[src/rtl/input_loader_pkg.sv]
// -----------------------------------------------------------------------------
// input_loader_pkg
// Shared definitions for the image input loader: the loader FSM state encoding
// and the default geometry (pixel RAM address width, pixels per image, bits
// per received byte).
// -----------------------------------------------------------------------------
package input_loader_pkg;

    localparam int ADDR_WIDTH_DEF = 10;
    localparam int NUM_PIXELS_DEF = 784;
    localparam int BYTE_WIDTH_DEF = 8;

    typedef enum logic [1:0] {
        IDLE  = 2'd0,
        WRITE = 2'd1,
        DONE  = 2'd2
    } state_t;

endpackage

[src/rtl/input_loader.sv]
// -----------------------------------------------------------------------------
// input_loader
// Unpacks received bytes into a 1-bit-per-pixel image RAM. Each accepted byte
// is written LSB first, one pixel per clock, at consecutive addresses. Loading
// stops once the last pixel of the image has been written.
//
// Ports
//   clk         in   clock, rising edge
//   rst_n       in   synchronous active-low reset
//   start       in   pulse: restart loading at pixel 0 (wins over rx_rdy)
//   rx_rdy      in   level: rx_data holds an unconsumed byte
//   rx_data     in   received byte, pixel order LSB first
//   clr_rx_rdy  out  one-cycle acknowledge of rx_data consumption
//   ram_we      out  pixel RAM write enable
//   ram_addr    out  pixel RAM write address
//   ram_data    out  pixel bit to write
//   busy        out  high while writing a byte
//   load_done   out  high once the whole image has been written
// -----------------------------------------------------------------------------
module input_loader
    import input_loader_pkg::*;
#(
    parameter int ADDR_WIDTH = ADDR_WIDTH_DEF,
    parameter int NUM_PIXELS = NUM_PIXELS_DEF,
    parameter int BYTE_WIDTH = BYTE_WIDTH_DEF
) (
    input  logic                  clk,
    input  logic                  rst_n,
    input  logic                  start,
    input  logic                  rx_rdy,
    input  logic [BYTE_WIDTH-1:0] rx_data,
    output logic                  clr_rx_rdy,
    output logic                  ram_we,
    output logic [ADDR_WIDTH-1:0] ram_addr,
    output logic                  ram_data,
    output logic                  busy,
    output logic                  load_done
);

    localparam int                    BIT_W     = (BYTE_WIDTH > 1) ? $clog2(BYTE_WIDTH) : 1;
    localparam logic [ADDR_WIDTH-1:0] LAST_ADDR = ADDR_WIDTH'(NUM_PIXELS - 1);
    localparam logic [BIT_W-1:0]      LAST_BIT  = BIT_W'(BYTE_WIDTH - 1);

    state_t                  state_q, state_d;
    logic [ADDR_WIDTH-1:0]   pixel_cnt_q, pixel_cnt_d;   // address of the next pixel to write
    logic [BYTE_WIDTH-1:0]   shift_q, shift_d;           // bits of the byte not yet presented
    logic [BIT_W-1:0]        bit_cnt_q, bit_cnt_d;       // index of the bit currently on ram_data
    logic                    we_q, we_d;
    logic [ADDR_WIDTH-1:0]   addr_q, addr_d;
    logic                    data_q, data_d;
    logic                    clr_q, clr_d;
    logic                    busy_q, busy_d;
    logic                    done_q, done_d;

    // Saturating advance: the counter parks on the last pixel so it can never
    // point outside the image.
    function automatic logic [ADDR_WIDTH-1:0] next_pixel(input logic [ADDR_WIDTH-1:0] cnt);
        return (cnt == LAST_ADDR) ? cnt : cnt + 1'b1;
    endfunction

    always_comb begin
        state_d     = state_q;
        pixel_cnt_d = pixel_cnt_q;
        shift_d     = shift_q;
        bit_cnt_d   = bit_cnt_q;
        we_d        = 1'b0;
        addr_d      = addr_q;
        data_d      = data_q;
        clr_d       = 1'b0;

        if (start) begin
            state_d     = IDLE;
            pixel_cnt_d = '0;
        end else begin
            case (state_q)
                IDLE: begin
                    // The first bit goes out on the same edge that captures the
                    // byte, so the write burst starts in the cycle after rx_rdy.
                    if (rx_rdy) begin
                        state_d     = WRITE;
                        clr_d       = 1'b1;
                        we_d        = 1'b1;
                        addr_d      = pixel_cnt_q;
                        data_d      = rx_data[0];
                        shift_d     = rx_data >> 1;
                        bit_cnt_d   = '0;
                        pixel_cnt_d = next_pixel(pixel_cnt_q);
                    end
                end
                WRITE: begin
                    // ram_we is high for every WRITE cycle, so addr_q is the
                    // address being written right now.
                    if (addr_q == LAST_ADDR) begin
                        state_d = DONE;
                    end else if (bit_cnt_q == LAST_BIT) begin
                        state_d = IDLE;
                    end else begin
                        we_d        = 1'b1;
                        addr_d      = pixel_cnt_q;
                        data_d      = shift_q[0];
                        shift_d     = shift_q >> 1;
                        bit_cnt_d   = bit_cnt_q + 1'b1;
                        pixel_cnt_d = next_pixel(pixel_cnt_q);
                    end
                end
                DONE: begin
                    state_d = DONE;
                end
                default: begin
                    state_d = IDLE;
                end
            endcase
        end

        busy_d = (state_d == WRITE);
        done_d = (state_d == DONE);
    end

    always_ff @(posedge clk) begin
        if (!rst_n) begin
            state_q     <= IDLE;
            pixel_cnt_q <= '0;
            shift_q     <= '0;
            bit_cnt_q   <= '0;
            we_q        <= 1'b0;
            addr_q      <= '0;
            data_q      <= 1'b0;
            clr_q       <= 1'b0;
            busy_q      <= 1'b0;
            done_q      <= 1'b0;
        end else begin
            state_q     <= state_d;
            pixel_cnt_q <= pixel_cnt_d;
            shift_q     <= shift_d;
            bit_cnt_q   <= bit_cnt_d;
            we_q        <= we_d;
            addr_q      <= addr_d;
            data_q      <= data_d;
            clr_q       <= clr_d;
            busy_q      <= busy_d;
            done_q      <= done_d;
        end
    end

    assign clr_rx_rdy = clr_q;
    assign ram_we     = we_q;
    assign ram_addr   = addr_q;
    assign ram_data   = data_q;
    assign busy       = busy_q;
    assign load_done  = done_q;

endmodule

[config.mk]
export PLATFORM = asap7
export DESIGN_NAME = input_loader
export DESIGN_NICKNAME = d
export VERILOG_FILES = /design/src/rtl/input_loader_pkg.sv /design/src/rtl/input_loader.sv
export SDC_FILE = /design/constraint.sdc
export NUM_CORES = 1
export LEC_CHECK = 0
export ABC_AREA = 1
export BUFFER_PORTS_ARGS = -buffer_cell BUFx4_ASAP7_75t_R
export CORE_MARGIN = 1.2
export CORE_UTILIZATION = 45
export CORNER = TC
export CTS_BUF_LIST = BUFx16f_ASAP7_75t_R
export DETAILED_ROUTE_END_ITERATION = 6
export PLACE_DENSITY = 0.69
export SLEW_MARGIN = 15
export SYNTH_ARGS = -nofsm -noshare
export SYNTH_HDL_FRONTEND = slang
export SYNTH_SLANG_ARGS = --single-unit
[constraint.sdc]
# times in ps, capacitances in fF
create_clock -name clk -period 580 [get_ports clk]
set_input_delay 29 -clock clk [delete_from_list [all_inputs] [get_ports clk]]
set_output_delay 29 -clock clk [all_outputs]
set_load 1 [all_outputs]
Yosys cells after proc, flatten, opt, wreduce, memory -nomap -nowiden
Cells that the tools add are included.
Widths: inputs -> output; s select.
{"block": "op_classes", "mux": 30, "add_sub_neg": 2, "eq_ne": 10, "n_bitwise": 3, "reduce_logical": 6}
{"cell": "$mux 10", "count": 7}
{"cell": "$pmux 10 s2", "count": 2}
{"cell": "$mux 8", "count": 3}
{"cell": "$eq 10x10->1 const B", "count": 2}
{"cell": "$pmux 8 s2", "count": 1}
{"cell": "$add 10x1->10 const B", "count": 1}
{"cell": "$mux 3", "count": 3}
{"cell": "$mux 2", "count": 4}
{"cell": "$mux 1", "count": 6}
{"cell": "$ne 2x2->1 const B", "count": 3}
{"cell": "$pmux 2 s3", "count": 1}
{"cell": "$pmux 3 s2", "count": 1}
{"cell": "$reduce_and 5->1", "count": 1}
{"cell": "$eq 2x1->1 const B", "count": 2}
{"cell": "$eq 2x2->1 const B", "count": 2}
{"cell": "$pmux 1 s2", "count": 2}
{"cell": "$reduce_and 4->1", "count": 1}
{"cell": "$add 3x1->3 const B", "count": 1}
{"cell": "$eq 3x3->1 const B", "count": 1}
{"cell": "$not 1->1", "count": 3}
{"cell": "$reduce_or 3->1", "count": 1}
{"cell": "$logic_not 2->1", "count": 1}
{"cell": "$reduce_bool 2->1", "count": 1}
{"cell": "$reduce_or 2->1", "count": 1}
{"block": "word_totals", "inputBits": 12, "out_inout_bits": 15, "register_bits": 38}

Depth between registers and ports, before layout
Gate-level depths: netlist (run 1).
{"block": "logic_depth", "ltp_word": 6, "mapped_depth": 9, "ltp_nobuf": 7}

Worst setup path before layout (run 1)
No wires, ideal clock.
{"block": "synth_timing", "path_type": "register -> register", "start": "register pixel_cnt_q[4]", "end": "register pixel_cnt_q[1]", "setup_time_ps": 21.5, "path_stages_with_launch": 9, "setup_slack_ps": 315.1, "arrival_ps": 243.4, "required_ps": 558.5, "period_less_slack_ps": 264.9, "path_cell_list": "DFFHQNx1 -> INVx1 -> NOR2x1 -> NAND3x1 -> NOR2x2 -> AOI21x1 -> BUFx3 -> NAND2x1 -> AOI21x1"}
{"block": "synth_via", "elab_chain_cells": 5}
{"element": "start: declaration", "line": "input_loader.sv:45", "source": "logic [ADDR_WIDTH-1:0] pixel_cnt_q, pixel_cnt_d;"}
{"element": "start signal: assignment", "line": "input_loader.sv:133", "source": "pixel_cnt_q <= pixel_cnt_d;"}
{"element": "$eq 10x10->1 *", "line": "input_loader.sv:58", "source": "return (cnt == LAST_ADDR) ? cnt : cnt + 1'b1;"}
{"element": "$mux 10 *"}
{"element": "$mux 10 (2 in a row)"}
{"element": "$pmux 10 s2 *"}
Every way passes the cells marked *; elsewhere a longest branch is shown, timed or not. The select of a mux whose other input is x is not followed.
A chain may end at the register's enable or synchronous reset.

Worst setup path after layout (run 1)
{"block": "layout_timing", "start": "register state_q[0]", "end": "register shift_q[4]"}
{"block": "layout_via", "elab_chain_cells": 3}
{"element": "start: declaration", "line": "input_loader.sv:44", "source": "state_t state_q, state_d;"}
{"element": "start signal: assignment", "line": "input_loader.sv:132", "source": "state_q <= state_d;"}
{"element": "$eq 2x1->1 or $logic_not 2->1 (tied branches)", "line": "input_loader.sv:75", "source": "case (state_q)"}
{"element": "$ne 2x2->1 (no source line) or $reduce_bool 2->1 (tied branches)"}
{"element": "$reduce_and 5->1 (no source line)"}
{"element": "end signal: assignment", "line": "input_loader.sv:134", "source": "shift_q <= shift_d;"}
{"element": "end: declaration", "line": "input_loader.sv:46", "source": "logic [BYTE_WIDTH-1:0] shift_q, shift_d;"}
Several ways; a longest one is shown, not always the timed one.

==> impl_results.html, run 1 <==
<table>
<tr><th>Metric</th><th>Value</th></tr>
<tr><th colspan="2">Clock tree</th></tr>
<tr><td>CTS tree</td><td>built</td></tr>
<tr><td>Hold-fix buffers, CTS</td><td>0</td></tr>
<tr><td>Skew-Pair Late Insertion Delay</td><td>39 ps</td></tr>
<tr><td>Root Buffer Master</td><td>BUFx16f</td></tr>
<tr><td>H-tree depth</td><td>2</td></tr>
<tr><td>Clock sink count</td><td>35</td></tr>
<tr><td>Number of buffers inserted during clock tree synthesis</td><td>5</td></tr>
<tr><td>Quantity of gates resized following cts</td><td>0</td></tr>
<tr><td>Clock input transition at the sequential cells of the worst setup and hold paths</td><td>10 ps</td></tr>
<tr><td>Setup bufs post-CTS</td><td>0</td></tr>
<tr><td>CTS Buffer Depth</td><td>2</td></tr>
<tr><th colspan="2">Setup path</th></tr>
<tr><td>Dominant delay contributor by cell family on the critical path</td><td>compound AO/OA/AOI/OAI gates</td></tr>
<tr><td>Element type at the critical path start</td><td>flip-flop</td></tr>
<tr><td>End of the critical path</td><td>shift_q[4]$_SDFFE_PN0P_</td></tr>
<tr><td>List of cells traversed by the critical path</td><td>INVx4 -&gt; NAND2x2 -&gt; AOI21x1 -&gt; AOI21x1 -&gt; OAI21x1 -&gt; OAI21x1</td></tr>
<tr><td>Endpoint arrival time on the critical path</td><td>392 ps</td></tr>
<tr><td>Slowest library cell on the worst path</td><td>OAI21x1</td></tr>
<tr><td>Worst setup path startpoint</td><td>state_q[0]$_SDFF_PN0_</td></tr>
<tr><td>Reg-to-reg critical path endpoint</td><td>shift_q[4]$_SDFFE_PN0P_</td></tr>
<tr><td>Setup slack of the most critical reg-to-reg path</td><td>210 ps</td></tr>
<tr><td>Critical path data required time</td><td>602 ps</td></tr>
<tr><td>CP Max Fanout</td><td>18</td></tr>
<tr><td>Launch point of the worst reg-to-reg path</td><td>state_q[0]$_SDFF_PN0_</td></tr>
<tr><td>WP depth</td><td>6</td></tr>
<tr><td>Critical Path Max Stage Delay</td><td>91 ps</td></tr>
<tr><td>Setup CP Type</td><td>reg2reg</td></tr>
<tr><td>Worst r2r path cells</td><td>6</td></tr>
<tr><td>Combined buffer and inverter count along the critical path</td><td>1</td></tr>
<tr><td>Critical Path End Type</td><td>flip-flop</td></tr>
<tr><th colspan="2">Layout</th></tr>
<tr><td>Total area of multi-input combinational cells</td><td>15.4 µm²</td></tr>
<tr><td>Share of post-route cells with drive strength above 1</td><td>22.2%</td></tr>
<tr><td>Antenna diode instance count</td><td>0</td></tr>
<tr><td>Post-route design area</td><td>33.3 µm²</td></tr>
<tr><td>Storage element area</td><td>10.2 µm²</td></tr>
<tr><td>Synth-to-layout area growth</td><td>19.7%</td></tr>
<tr><td># fillers</td><td>339</td></tr>
<tr><td>Commonest non-fill, non-tap cells in the layout</td><td>NAND2x1 (38), DFFHQNx1 (35), OAI21x1 (33), INVx1 (31), BUFx4 (26)</td></tr>
<tr><td>Most common cell after layout, fill and taps aside</td><td>NAND2x1</td></tr>
<tr><td>Util after Layout</td><td>56.7%</td></tr>
<tr><td>Fin nets</td><td>260</td></tr>
<tr><th colspan="2">Synthesis</th></tr>
<tr><td>Syn Std Cell Area</td><td>27.9 µm²</td></tr>
<tr><td>Yosys warnings</td><td>1</td></tr>
<tr><td>Average size of a mapped cell</td><td>0.126 µm²</td></tr>
<tr><td>Seq cells post-synth</td><td>35</td></tr>
<tr><td>Syn nets</td><td>233</td></tr>
<tr><td>Share of the yosys chip area belonging to registers</td><td>36.6%</td></tr>
<tr><td>Gate Count Post-Synth</td><td>221</td></tr>
<tr><td>Netlist cell types</td><td>19</td></tr>
<tr><th colspan="2">Pwr</th></tr>
<tr><td>Peak VDD IR</td><td>1770 µV</td></tr>
<tr><td>Leakage</td><td>30.9 nW</td></tr>
<tr><td>P per Cell Area</td><td>5460 nW/µm²</td></tr>
<tr><td>Total chip power</td><td>182 µW</td></tr>
<tr><th colspan="2">Die</th></tr>
<tr><td>Die Footprint</td><td>105 µm²</td></tr>
<tr><td>Placeable Area</td><td>58.8 µm²</td></tr>
<tr><td>I/O pin total</td><td>27</td></tr>
<tr><td>Width of the die</td><td>10.3 µm</td></tr>
<tr><td>Row count</td><td>28</td></tr>
<tr><td>Initial core utilization</td><td>47.4%</td></tr>
<tr><td>Die span in y</td><td>10.3 µm</td></tr>
<tr><th colspan="2">STA</th></tr>
<tr><td>Worst clock skew</td><td>2.06 ps</td></tr>
<tr><td>RSZ-0062 raised after global routing</td><td>no</td></tr>
<tr><td>Fin Setup TNS</td><td>0 ps</td></tr>
<tr><td>Rel. slew slack</td><td>39.8%</td></tr>
<tr><td>Least-Margin Pin Slew</td><td>193 ps</td></tr>
<tr><td>Count of final setup violators</td><td>0</td></tr>
<tr><td>Period Utilization, post-route</td><td>63.8%</td></tr>
<tr><td>Maximum clock frequency</td><td>2.70 GHz</td></tr>
<tr><td>Final number of max-transition violations</td><td>0</td></tr>
<tr><td>Worst path setup slack after routing</td><td>210 ps</td></tr>
<tr><td>Min Tclk post-route</td><td>370 ps</td></tr>
<tr><td>Total count of hold-check failures in the final report</td><td>0</td></tr>
<tr><th colspan="2">Drt</th></tr>
<tr><td>Routed length on M4</td><td>17 µm</td></tr>
<tr><td>M3 routed wirelength</td><td>220 µm</td></tr>
<tr><td>Detailed router's first-iteration violation count</td><td>12</td></tr>
<tr><td>Number of optimization iterations in the first detailed-route pass</td><td>2</td></tr>
<tr><td>Detailed-routing wirelength on M2</td><td>192 µm</td></tr>
<tr><td>Post-detailed-route count of antenna-violating nets</td><td>0</td></tr>
<tr><td>Routed wire length</td><td>444 µm</td></tr>
<tr><td>Uppermost metal layer occupied by signal nets</td><td>M5</td></tr>
<tr><td>Via Count</td><td>1749</td></tr>
<tr><td>Final routed wire length divided by cell count</td><td>1.46 µm</td></tr>
<tr><td>Post-route DRC</td><td>0</td></tr>
<tr><td>Vias per std cell</td><td>5.75</td></tr>
<tr><th colspan="2">Placed design</th></tr>
<tr><td>DP Area</td><td>31.3 µm²</td></tr>
<tr><td>HPWL after detailed placement</td><td>324 µm</td></tr>
<tr><td>Pre-CTS setup slack</td><td>214 ps</td></tr>
<tr><td>GPL Wtd Cong</td><td>0.532</td></tr>
<tr><td>Number of buffers added on ports</td><td>26</td></tr>
<tr><th colspan="2">Outcome</th></tr>
<tr><td>Outcome</td><td>finished, final reports clean</td></tr>
<tr><th colspan="2">Global route</th></tr>
<tr><td>All-layer global routing usage</td><td>5.28%</td></tr>
<tr><td>Via count of the first global-routing pass</td><td>1749</td></tr>
<tr><td>Grt total ovfl</td><td>0</td></tr>
<tr><td>Pin count of the biggest net entering global routing</td><td>20</td></tr>
<tr><td>Global-route wire length before repair</td><td>747 µm</td></tr>
<tr><th colspan="2">Hold path</th></tr>
<tr><td>Hold crit path type</td><td>in2reg</td></tr>
<tr><td>Startpoint of the tightest hold check path</td><td>start</td></tr>
<tr><th colspan="2">Flow run</th></tr>
<tr><td>Number of maximum-capacitance constraint violations</td><td>0</td></tr>
</table>
cells by family after synthesis:
family	after synthesis	synth area share (%)
AO/OA/AOI/OAI	62	25.1
XOR/XNOR	9	5.18
buffers and inverters	40	8.11
flip-flops	35	36.6
AND/OR/NAND/NOR	75	25.0
registers in the layout, summed over array words and instances (netlist names):
signal	flops
ram_data	1
clr_rx_rdy	1
shift_q	7
bit_cnt_q	3
ram_addr	10
pixel_cnt_q	10
ram_we	1
state_q	2
worst reg2reg max path, stage delays in order, from the launching register on:
cell and delay (ps):
DFFHQNx1 65, INVx4 14, NAND2x2 43, AOI21x1 35
AOI21x1 70, OAI21x1 92, OAI21x1 34
cells in the mapped netlist (all sizes together):
master	n	area share, %
AND2	5	1.6
AND3	1	0.31
AO21	7	2.2
AOI21	19	8.0
BUF	8	2.9
DFFHQN	35	37
INV	32	5.2
NAND2	39	12
NAND3	4	2.3
NOR2	25	8.1
OA21	3	1.1
OAI21	33	14
OR3	1	0.31
XOR2	9	5.2
stage by stage:
| stage | instances | hold slack, ps |
|---|---|---|
| after global routing | 304 | 29.8 |
| after detailed placement | 295 | 52.2 |
| after floorplan | 221 | 43.3 |
| after CTS | 302 | 29.6 |
| after global placement | 295 | 51.8 |
| final | 304 | 30.4 |
area by class of cell:
cell class                 instances  area share [%]
multi-input combinational        146            46.2
sequential                        35            30.6
clock buffer                       5            4.81
clock inverter                     2           0.350
tap                               56            4.90
inverter                          32            4.33
timing repair buffer              28            8.83
power breakdown:
part | switching (mW) | total [mW] | internal (mW) | leakage, nW
Sequential | 0.00145 | 0.0762 | 0.0747 | 7.71
Clock | 0.0295 | 0.0897 | 0.0603 | 2.66
Combinational | 0.0102 | 0.0161 | 0.00592 | 20.5
worst min-delay path by stage:
stage,cells after the start,slack (ps),to
5_1_grt,3,30,bit_cnt_q[2]$_SDFFE_PN0P_
4_1_cts,3,30,bit_cnt_q[1]$_SDFFE_PN0P_
3_3_place_gp,1,52,ram_data$_SDFFE_PN0P_
2_1_floorplan,2,43,bit_cnt_q[1]$_SDFFE_PN0P_
6_report,3,30,bit_cnt_q[1]$_SDFFE_PN0P_
3_5_place_dp,1,52,ram_data$_SDFFE_PN0P_
layer usage:
| layer | track usage [%] | vias up |
|---|---|---|
| M1 | - | 743 |
| M2 | 10.9 | 927 |
| M3 | 11.0 | 62 |
| M4 | 1.64 | 17 |
| M5 | 1.89 | 0 |
| M6 | 0 | 0 |
| M7 | 0 | - |
Power figures use the tool's default switching activity.
==> run 2: changes to the inputs <==
--- a/config.mk
+++ b/config.mk
@@ -5,14 +5,14 @@
 export SDC_FILE = /design/constraint.sdc
 export NUM_CORES = 1
 export LEC_CHECK = 0
-export ABC_AREA = 1
+export ABC_AREA = 0
 export BUFFER_PORTS_ARGS = -buffer_cell BUFx4_ASAP7_75t_R
 export CORE_MARGIN = 1.2
 export CORE_UTILIZATION = 45
 export CORNER = TC
 export CTS_BUF_LIST = BUFx16f_ASAP7_75t_R
 export DETAILED_ROUTE_END_ITERATION = 6
-export PLACE_DENSITY = 0.69
+export PLACE_DENSITY = 0.7
 export SLEW_MARGIN = 15
 export SYNTH_ARGS = -nofsm -noshare
 export SYNTH_HDL_FRONTEND = slang
==> constraint.sdc (replaced) <==
# times in ps, capacitances in fF
create_clock -name clk -period 380 [get_ports clk]
set_input_delay 19 -clock clk [delete_from_list [all_inputs] [get_ports clk]]
set_output_delay 19 -clock clk [all_outputs]
set_load 1 [all_outputs]
==> run 2 against run 1 <==
Clock power up 53%. Combinational power up 19%. Sequential power is 50% higher. Via count is 1.9% lower. Critical path depth did not move. Critical path type unchanged. Largest power group unchanged.
==> impl_results.html, run 2 <==
<table>
<tr><th>Metric</th><th>Value</th></tr>
<tr><th colspan="2">Outcome</th></tr>
<tr><td>Outcome</td><td>finished, final reports clean</td></tr>
<tr><th colspan="2">Setup path</th></tr>
<tr><td>Endpoint arrival time on the critical path</td><td>333 ps</td></tr>
<tr><td>Combined buffer and inverter count along the critical path</td><td>1</td></tr>
<tr><td>List of cells traversed by the critical path</td><td>OR4x1 -&gt; OR4x1 -&gt; AO21x1 -&gt; BUFx3 -&gt; AND2x4 -&gt; AO33x2</td></tr>
<tr><td>Critical path data required time</td><td>413 ps</td></tr>
<tr><td>CP Max Fanout</td><td>19</td></tr>
<tr><td>Reg-to-reg critical path endpoint</td><td>shift_q[6]$_SDFFE_PN0P_</td></tr>
<tr><td>Worst setup path startpoint</td><td>ram_addr[0]$_SDFFE_PN0P_</td></tr>
<tr><td>Setup slack of the most critical reg-to-reg path</td><td>80 ps</td></tr>
<tr><td>Critical Path End Type</td><td>flip-flop</td></tr>
<tr><td>Setup CP Type</td><td>reg2reg</td></tr>
<tr><td>Critical Path Max Stage Delay</td><td>52 ps</td></tr>
<tr><td>Element type at the critical path start</td><td>flip-flop</td></tr>
<tr><td>Worst r2r path cells</td><td>6</td></tr>
<tr><td>Launch point of the worst reg-to-reg path</td><td>ram_addr[0]$_SDFFE_PN0P_</td></tr>
<tr><td>Slowest library cell on the worst path</td><td>DFFHQNx1</td></tr>
<tr><td>Critical Path Most Common Cell</td><td>OR4x1</td></tr>
<tr><td>Dominant delay contributor by cell family on the critical path</td><td>simple AND/OR/NAND/NOR gates</td></tr>
<tr><th colspan="2">STA</th></tr>
<tr><td>Maximum clock frequency</td><td>3.33 GHz</td></tr>
<tr><td>Fin Setup TNS</td><td>0 ps</td></tr>
<tr><td>RSZ-0062 raised after global routing</td><td>no</td></tr>
<tr><td>Least-Margin Pin Slew</td><td>121 ps</td></tr>
<tr><td>Worst path setup slack after routing</td><td>80.0 ps</td></tr>
<tr><td>Rel. slew slack</td><td>62.1%</td></tr>
<tr><td>Count of final setup violators</td><td>0</td></tr>
<tr><td>Total count of hold-check failures in the final report</td><td>0</td></tr>
<tr><td>Final number of max-transition violations</td><td>0</td></tr>
<tr><td>Period Utilization, post-route</td><td>79.0%</td></tr>
<tr><td>Min Tclk post-route</td><td>300 ps</td></tr>
<tr><td>Worst clock skew</td><td>1.98 ps</td></tr>
<tr><td>Worst hold margin</td><td>15.4 ps</td></tr>
<tr><th colspan="2">Die</th></tr>
<tr><td>Initial core utilization</td><td>46.5%</td></tr>
<tr><td>Die span in y</td><td>9.59 µm</td></tr>
<tr><td>Row count</td><td>26</td></tr>
<tr><td>Width of the die</td><td>9.59 µm</td></tr>
<tr><td>Placeable Area</td><td>50.0 µm²</td></tr>
<tr><td>Die Footprint</td><td>91.9 µm²</td></tr>
<tr><td>I/O pin total</td><td>27</td></tr>
<tr><th colspan="2">Synthesis</th></tr>
<tr><td>Leading post-synthesis cells by cell area</td><td>DFFHQNx1 (44%), AO32x1 (9.0%), INVx1 (6.8%)</td></tr>
<tr><td>Most repeated cell in the gate-level netlist after synthesis</td><td>INVx1</td></tr>
<tr><td>Share of the yosys chip area belonging to registers</td><td>43.9%</td></tr>
<tr><td>Average size of a mapped cell</td><td>0.126 µm²</td></tr>
<tr><td>Gate Count Post-Synth</td><td>184</td></tr>
<tr><td>Primary flip-flop cell chosen by synthesis mapping</td><td>DFFHQNx1</td></tr>
<tr><td>Syn Std Cell Area</td><td>23.3 µm²</td></tr>
<tr><td>Syn nets</td><td>196</td></tr>
<tr><td>Yosys warnings</td><td>1</td></tr>
<tr><td>Area share of the largest cell type after synthesis</td><td>43.9%</td></tr>
<tr><td>Most frequent cells after synthesis</td><td>INVx1 (36), DFFHQNx1 (35), AO32x1 (18)</td></tr>
<tr><td>Netlist cell types</td><td>28</td></tr>
<tr><td>Proportion of synthesized flip-flops having asynchronous set or reset</td><td>0%</td></tr>
<tr><td>Seq cells post-synth</td><td>35</td></tr>
<tr><td>Largest area contributor in the synthesized netlist</td><td>DFFHQNx1</td></tr>
<tr><th colspan="2">Global route</th></tr>
<tr><td>Via count of the first global-routing pass</td><td>1551</td></tr>
<tr><td>Global-route wire length before repair</td><td>707 µm</td></tr>
<tr><td>Pin count of the biggest net entering global routing</td><td>26</td></tr>
<tr><td>Grt total ovfl</td><td>0</td></tr>
<tr><td>All-layer global routing usage</td><td>6.18%</td></tr>
<tr><th colspan="2">Clock tree</th></tr>
<tr><td>H-tree depth</td><td>2</td></tr>
<tr><td>CTS tree</td><td>built</td></tr>
<tr><td>Setup bufs post-CTS</td><td>0</td></tr>
<tr><td>Clock input transition at the sequential cells of the worst setup and hold paths</td><td>10 ps</td></tr>
<tr><td>CTS Buffer Depth</td><td>2</td></tr>
<tr><td>Clock sink count</td><td>35</td></tr>
<tr><td>Quantity of gates resized following cts</td><td>0</td></tr>
<tr><td>Number of buffers inserted during clock tree synthesis</td><td>5</td></tr>
<tr><td>Skew-Pair Late Insertion Delay</td><td>39 ps</td></tr>
<tr><td>Hold-fix buffers, CTS</td><td>0</td></tr>
<tr><td>Root Buffer Master</td><td>BUFx16f</td></tr>
<tr><th colspan="2">Placed design</th></tr>
<tr><td>Number of buffers added on ports</td><td>26</td></tr>
<tr><td>HPWL after detailed placement</td><td>321 µm</td></tr>
<tr><td>GPL Wtd Cong</td><td>0.507</td></tr>
<tr><td>Pre-CTS setup slack</td><td>83.7 ps</td></tr>
<tr><td>Number of placed cells counting well taps</td><td>253</td></tr>
<tr><th colspan="2">Hold path</th></tr>
<tr><td>Hold crit path type</td><td>in2reg</td></tr>
<tr><td>End point of the most critical hold path</td><td>shift_q[6]$_SDFFE_PN0P_</td></tr>
<tr><td>Worst hold stages</td><td>2</td></tr>
<tr><td>Startpoint of the tightest hold check path</td><td>rx_data[7]</td></tr>
<tr><th colspan="2">Drt</th></tr>
<tr><td>Final routed wire length divided by cell count</td><td>1.69 µm</td></tr>
<tr><td>Vias per std cell</td><td>6.60</td></tr>
<tr><td>Post-detailed-route count of antenna-violating nets</td><td>0</td></tr>
<tr><td>Routed wire length</td><td>440 µm</td></tr>
<tr><td>Detailed router's first-iteration violation count</td><td>45</td></tr>
<tr><td>Number of optimization iterations in the first detailed-route pass</td><td>4</td></tr>
<tr><td>Post-route DRC</td><td>0</td></tr>
<tr><td>Via Count</td><td>1716</td></tr>
<tr><th colspan="2">Layout</th></tr>
<tr><td>Most common cell after layout, fill and taps aside</td><td>INVx1</td></tr>
<tr><td>Share of post-route cells with drive strength above 1</td><td>26.0%</td></tr>
<tr><td>Antenna diode instance count</td><td>0</td></tr>
<tr><td>Filler-free cell count of the finished design</td><td>260</td></tr>
<tr><td>Synth-to-layout area growth</td><td>21.4%</td></tr>
<tr><td>Fin nets</td><td>220</td></tr>
<tr><td>Commonest non-fill, non-tap cells in the layout</td><td>INVx1 (36), DFFHQNx1 (35), BUFx4 (26), AO32x1 (18), AND3x1 (17)</td></tr>
<tr><th colspan="2">Pwr</th></tr>
<tr><td>Leakage</td><td>26.8 nW</td></tr>
<tr><td>P per Cell Area</td><td>9590 nW/µm²</td></tr>
<tr><td>Peak VDD IR</td><td>3720 µV</td></tr>
<tr><td>Total chip power</td><td>271 µW</td></tr>
<tr><th colspan="2">Flow run</th></tr>
<tr><td>Number of maximum-capacitance constraint violations</td><td>0</td></tr>
</table>
==> run 2: cell types whose count changed after synthesis, sizes merged, moves of 16 or more <==
cell | previous run | this run
NOR2 | 25 | 4
AO32 | 0 | 18
AOI21 | 19 | 1
NAND2 | 39 | 11
AND3 | 1 | 17
OAI21 | 33 | 2
==> run 2: metrics by stage <==
stage / utilization, % / area [µm²]
global route: 56.4 / 28.2
global placement: 53.0 / 26.5
detailed placement: 53.0 / 26.5
finish: 56.4 / 28.2
CTS: 56.4 / 28.2
floorplan: - / 23.3
==> run 2: logic make-up (layout without fill, tap and decap cells) <==
family / count (synthesis) / in the layout / share of synthesized area [%]
compound gates: 48 / 48 / 22.9
buf+inv: 46 / 70 / 11.1
flops: 35 / 35 / 43.9
simple gates: 55 / 55 / 22.1
==> run 2: per-layer routing <==
metal	wire, µm	global-route usage, %
M5	18	2.46
M4	41	2.45
M3	215	11.9
M6	0	0
M2	164	13.3
M7	0	0
==> run 2: worst max-delay path by stage <==
stage	end	slack, ps	cells after the start
6_report	shift_q[6]$_SDFFE_PN0P_	80	6
5_1_grt	shift_q[6]$_SDFFE_PN0P_	73	6
4_1_cts	shift_q[6]$_SDFFE_PN0P_	84	6
3_5_place_dp	shift_q[6]$_SDFFE_PN0P_	84	6
3_3_place_gp	shift_q[6]$_SDFFE_PN0P_	88	6
2_1_floorplan	shift_q[6]$_SDFFE_PN0P_	105	7
==> run 2: worst register-to-register path: stages, from the launching register on <==
cell	delay (ps)
DFFHQNx1	52
OR4x1	40
OR4x1	51
AO21x1	33
BUFx3	35
AND2x4	39
AO33x2	44
==> run 2: area by class of cell <==
type,instances,area [µm²]
Sequential cell,35,10.2
Fill cell,248,21.8
Clock buffer,5,1.60
Tap cell,52,1.52
Multi-Input combinational cell,103,10.5
Timing Repair Buffer,27,2.74
Clock inverter,2,0.117
Inverter,36,1.57
==> run 2: power by group <==
group | switching [mW] | total [mW] | internal (mW)
Combinational | 0.0106 | 0.0191 | 0.00854
Sequential | 0.000899 | 0.114 | 0.114
Clock | 0.0450 | 0.137 | 0.0920
==> run 3: changes to the inputs <==
--- a/config.mk
+++ b/config.mk
@@ -12,7 +12,7 @@
 export CORNER = TC
 export CTS_BUF_LIST = BUFx16f_ASAP7_75t_R
 export DETAILED_ROUTE_END_ITERATION = 6
-export PLACE_DENSITY = 0.7
+export PLACE_DENSITY = 0.72
 export SLEW_MARGIN = 15
 export SYNTH_ARGS = -nofsm -noshare
 export SYNTH_HDL_FRONTEND = slang
==> constraint.sdc (replaced) <==
# times in ps, capacitances in fF
create_clock -name clk -period 276 [get_ports clk]
set_input_delay 13.8 -clock clk [delete_from_list [all_inputs] [get_ports clk]]
set_output_delay 13.8 -clock clk [all_outputs]
set_load 1 [all_outputs]
==> run 3 against run 2 <==
Wire length down 2.0%. Register-to-register slack worse by 68 ps. Hold slack worse by 6.2 ps. Sequential share of layout area down 0.95 points. Flip-flop and latch count unchanged. Clock-buffer cell count unchanged. Critical path depth unchanged. Utilization up 1.5 points.
==> impl_results.html, run 3 (synthesis results as in run 2) <==
<table>
<tr><th>Metric</th><th>Value</th></tr>
<tr><th colspan="2">Drt</th></tr>
<tr><td>Detailed router's first-iteration violation count</td><td>35</td></tr>
<tr><td>Routed wire length</td><td>431 µm</td></tr>
<tr><td>Vias per std cell</td><td>6.38</td></tr>
<tr><td>Post-route DRC</td><td>0</td></tr>
<tr><td>M3 routed wirelength</td><td>202 µm</td></tr>
<tr><td>Routed length on M4</td><td>43 µm</td></tr>
<tr><td>Final routed wire length divided by cell count</td><td>1.60 µm</td></tr>
<tr><td>Detailed-routing wirelength on M2</td><td>168 µm</td></tr>
<tr><td>Via Count</td><td>1715</td></tr>
<tr><td>Post-detailed-route count of antenna-violating nets</td><td>0</td></tr>
<tr><td>Number of optimization iterations in the first detailed-route pass</td><td>4</td></tr>
<tr><th colspan="2">Flow run</th></tr>
<tr><td>Number of maximum-capacitance constraint violations</td><td>0</td></tr>
<tr><th colspan="2">Pwr</th></tr>
<tr><td>Power dissipated by switching net loads</td><td>78.3 µW</td></tr>
<tr><td>Switching power as a share of total power</td><td>20.8%</td></tr>
<tr><td>P per Cell Area</td><td>13000 nW/µm²</td></tr>
<tr><td>Combinational cell fraction of total power</td><td>7.7%</td></tr>
<tr><td>Share of total power in the clock network</td><td>50.3%</td></tr>
<tr><td>Leakage</td><td>28.0 nW</td></tr>
<tr><td>Cell-internal power</td><td>297 µW</td></tr>
<tr><td>Peak VDD IR</td><td>3780 µV</td></tr>
<tr><td>Share of power burned in registers</td><td>41.9%</td></tr>
<tr><td>Total chip power</td><td>376 µW</td></tr>
<tr><th colspan="2">STA</th></tr>
<tr><td>Maximum clock frequency</td><td>3.79 GHz</td></tr>
<tr><td>Count of final setup violators</td><td>0</td></tr>
<tr><td>Total count of hold-check failures in the final report</td><td>0</td></tr>
<tr><td>Worst clock skew</td><td>1.98 ps</td></tr>
<tr><td>Fin Setup TNS</td><td>0 ps</td></tr>
<tr><td>Worst hold margin</td><td>9.23 ps</td></tr>
<tr><td>Min Tclk post-route</td><td>264 ps</td></tr>
<tr><td>Rel. slew slack</td><td>74.6%</td></tr>
<tr><td>Least-Margin Pin Slew</td><td>81.1 ps</td></tr>
<tr><td>Final number of max-transition violations</td><td>0</td></tr>
<tr><td>Period Utilization, post-route</td><td>95.7%</td></tr>
<tr><td>RSZ-0062 raised after global routing</td><td>no</td></tr>
<tr><th colspan="2">Die</th></tr>
<tr><td>Initial core utilization</td><td>46.5%</td></tr>
<tr><td>Die span in y</td><td>9.59 µm</td></tr>
<tr><td>Placeable Area</td><td>50.0 µm²</td></tr>
<tr><td>Width of the die</td><td>9.59 µm</td></tr>
<tr><td>I/O pin total</td><td>27</td></tr>
<tr><td>Die Footprint</td><td>91.9 µm²</td></tr>
<tr><td>Row count</td><td>26</td></tr>
<tr><th colspan="2">Layout</th></tr>
<tr><td># fillers</td><td>278</td></tr>
<tr><td>Synth-to-layout area growth</td><td>24.6%</td></tr>
<tr><td>Most common cell after layout, fill and taps aside</td><td>INVx1</td></tr>
<tr><td>Fin nets</td><td>228</td></tr>
<tr><td>Share of post-route cells with drive strength above 1</td><td>29.0%</td></tr>
<tr><td>Antenna diode instance count</td><td>0</td></tr>
<tr><td>Total area of multi-input combinational cells</td><td>10.5 µm²</td></tr>
<tr><td>Storage element area</td><td>10.2 µm²</td></tr>
<tr><td>Util after Layout</td><td>57.9%</td></tr>
<tr><td>Commonest non-fill, non-tap cells in the layout</td><td>INVx1 (37), DFFHQNx1 (35), BUFx4 (26), AO32x1 (18), AND3x1 (17)</td></tr>
<tr><td>Post-route design area</td><td>29.0 µm²</td></tr>
<tr><th colspan="2">Placed design</th></tr>
<tr><td>Number of buffers added on ports</td><td>26</td></tr>
<tr><td>DP Area</td><td>27.2 µm²</td></tr>
<tr><td>GPL Wtd Cong</td><td>0.513</td></tr>
<tr><td>HPWL after detailed placement</td><td>321 µm</td></tr>
<tr><th colspan="2">Setup path</th></tr>
<tr><td>Setup slack of the most critical reg-to-reg path</td><td>12 ps</td></tr>
<tr><td>Critical Path Max Stage Delay</td><td>52 ps</td></tr>
<tr><td>CP Max Fanout</td><td>8</td></tr>
<tr><td>Worst r2r path cells</td><td>6</td></tr>
<tr><td>Critical Path Most Common Cell</td><td>OR4x1</td></tr>
<tr><td>Setup CP Type</td><td>reg2reg</td></tr>
<tr><td>Element type at the critical path start</td><td>flip-flop</td></tr>
<tr><td>List of cells traversed by the critical path</td><td>OR4x1 -&gt; OR4x1 -&gt; AO21x2 -&gt; BUFx3 -&gt; AO21x1 -&gt; OA211x2</td></tr>
<tr><td>Dominant delay contributor by cell family on the critical path</td><td>compound AO/OA/AOI/OAI gates</td></tr>
<tr><td>Combined buffer and inverter count along the critical path</td><td>1</td></tr>
<tr><td>Slowest library cell on the worst path</td><td>DFFHQNx1</td></tr>
<tr><td>Critical path data required time</td><td>309 ps</td></tr>
<tr><td>Endpoint arrival time on the critical path</td><td>298 ps</td></tr>
<tr><td>Reg-to-reg critical path endpoint</td><td>pixel_cnt_q[4]$_SDFFE_PP0P_</td></tr>
<tr><td>Launch point of the worst reg-to-reg path</td><td>ram_addr[1]$_SDFFE_PN0P_</td></tr>
<tr><td>Critical Path End Type</td><td>flip-flop</td></tr>
<tr><th colspan="2">Hold path</th></tr>
<tr><td>Hold crit path type</td><td>in2reg</td></tr>
<tr><td>End point of the most critical hold path</td><td>shift_q[6]$_SDFFE_PN0P_</td></tr>
<tr><td>Startpoint of the tightest hold check path</td><td>rx_data[7]</td></tr>
<tr><td>Worst hold stages</td><td>2</td></tr>
<tr><th colspan="2">Clock tree</th></tr>
<tr><td>Quantity of gates resized following cts</td><td>0</td></tr>
<tr><td>Hold-fix buffers, CTS</td><td>0</td></tr>
<tr><td>CTS tree</td><td>built</td></tr>
<tr><td>Skew-Pair Late Insertion Delay</td><td>39 ps</td></tr>
<tr><td>Number of buffers inserted during clock tree synthesis</td><td>5</td></tr>
<tr><td>Clock sink count</td><td>35</td></tr>
<tr><td>H-tree depth</td><td>2</td></tr>
<tr><td>Clock input transition at the sequential cells of the worst setup and hold paths</td><td>10 ps</td></tr>
<tr><td>CTS Buffer Depth</td><td>2</td></tr>
<tr><td>Setup bufs post-CTS</td><td>0</td></tr>
<tr><td>Root Buffer Master</td><td>BUFx16f</td></tr>
<tr><th colspan="2">Global route</th></tr>
<tr><td>Global-route wire length before repair</td><td>706 µm</td></tr>
<tr><td>Pin count of the biggest net entering global routing</td><td>26</td></tr>
<tr><td>Grt total ovfl</td><td>0</td></tr>
<tr><td>Via count of the first global-routing pass</td><td>1605</td></tr>
<tr><td>All-layer global routing usage</td><td>6.14%</td></tr>
<tr><th colspan="2">Outcome</th></tr>
<tr><td>Outcome</td><td>finished, final reports clean</td></tr>
</table>
[run 3: layer usage]
| layer | vias up | share of wire, % | GRT usage (%) |
|---|---|---|---|
| M1 | 705 | - | - |
| M2 | 890 | 39 | 13.7 |
| M3 | 96 | 47 | 11.3 |
| M4 | 24 | 10 | 2.95 |
| M5 | 0 | 3.7 | 2.22 |
| M6 | 0 | 0 | 0 |
| M7 | - | 0 | 0 |
[run 3: power groups by stage]
stage / Clock, mW / Combinational (mW) / Sequential [mW]
floorplan: 0 / 0.0210 / 0.161
global placement: 0 / 0.0287 / 0.161
detailed placement: 0 / 0.0289 / 0.161
CTS: 0.191 / 0.0289 / 0.158
global route: 0.196 / 0.0305 / 0.158
finish: 0.189 / 0.0290 / 0.158
[run 3: area by class of cell]
type | count | area share (%)
clock inverter | 3 | 0.553
clock buffer | 5 | 5.53
inverter | 36 | 5.43
tap | 52 | 5.23
multi-input combinational | 103 | 36.2
sequential | 35 | 35.2
timing repair buffer | 35 | 11.9
[run 3: how the worst max path moves through the flow]
stage	start	to	slack [ps]	cells past startpoint
after floorplan	ram_addr[1]$_SDFFE_PN0P_	shift_q[6]$_SDFFE_PN0P_	0.8	7
after global placement	ram_addr[1]$_SDFFE_PN0P_	shift_q[6]$_SDFFE_PN0P_	9	6
final	ram_addr[1]$_SDFFE_PN0P_	pixel_cnt_q[4]$_SDFFE_PP0P_	12	6
after detailed placement	ram_addr[1]$_SDFFE_PN0P_	shift_q[6]$_SDFFE_PN0P_	4	6
after CTS	ram_addr[1]$_SDFFE_PN0P_	pixel_cnt_q[4]$_SDFFE_PP0P_	8	6
after global routing	ram_addr[1]$_SDFFE_PN0P_	pixel_cnt_q[4]$_SDFFE_PP0P_	4	6
[run 3: per-stage QoR]
step           std cells  setup WS (ps)
2_1_floorplan        184          0.790
3_3_place_gp         261           9.17
3_5_place_dp         261           4.22
4_1_cts              269           7.89
5_1_grt              269           4.50
6_report             269           11.8
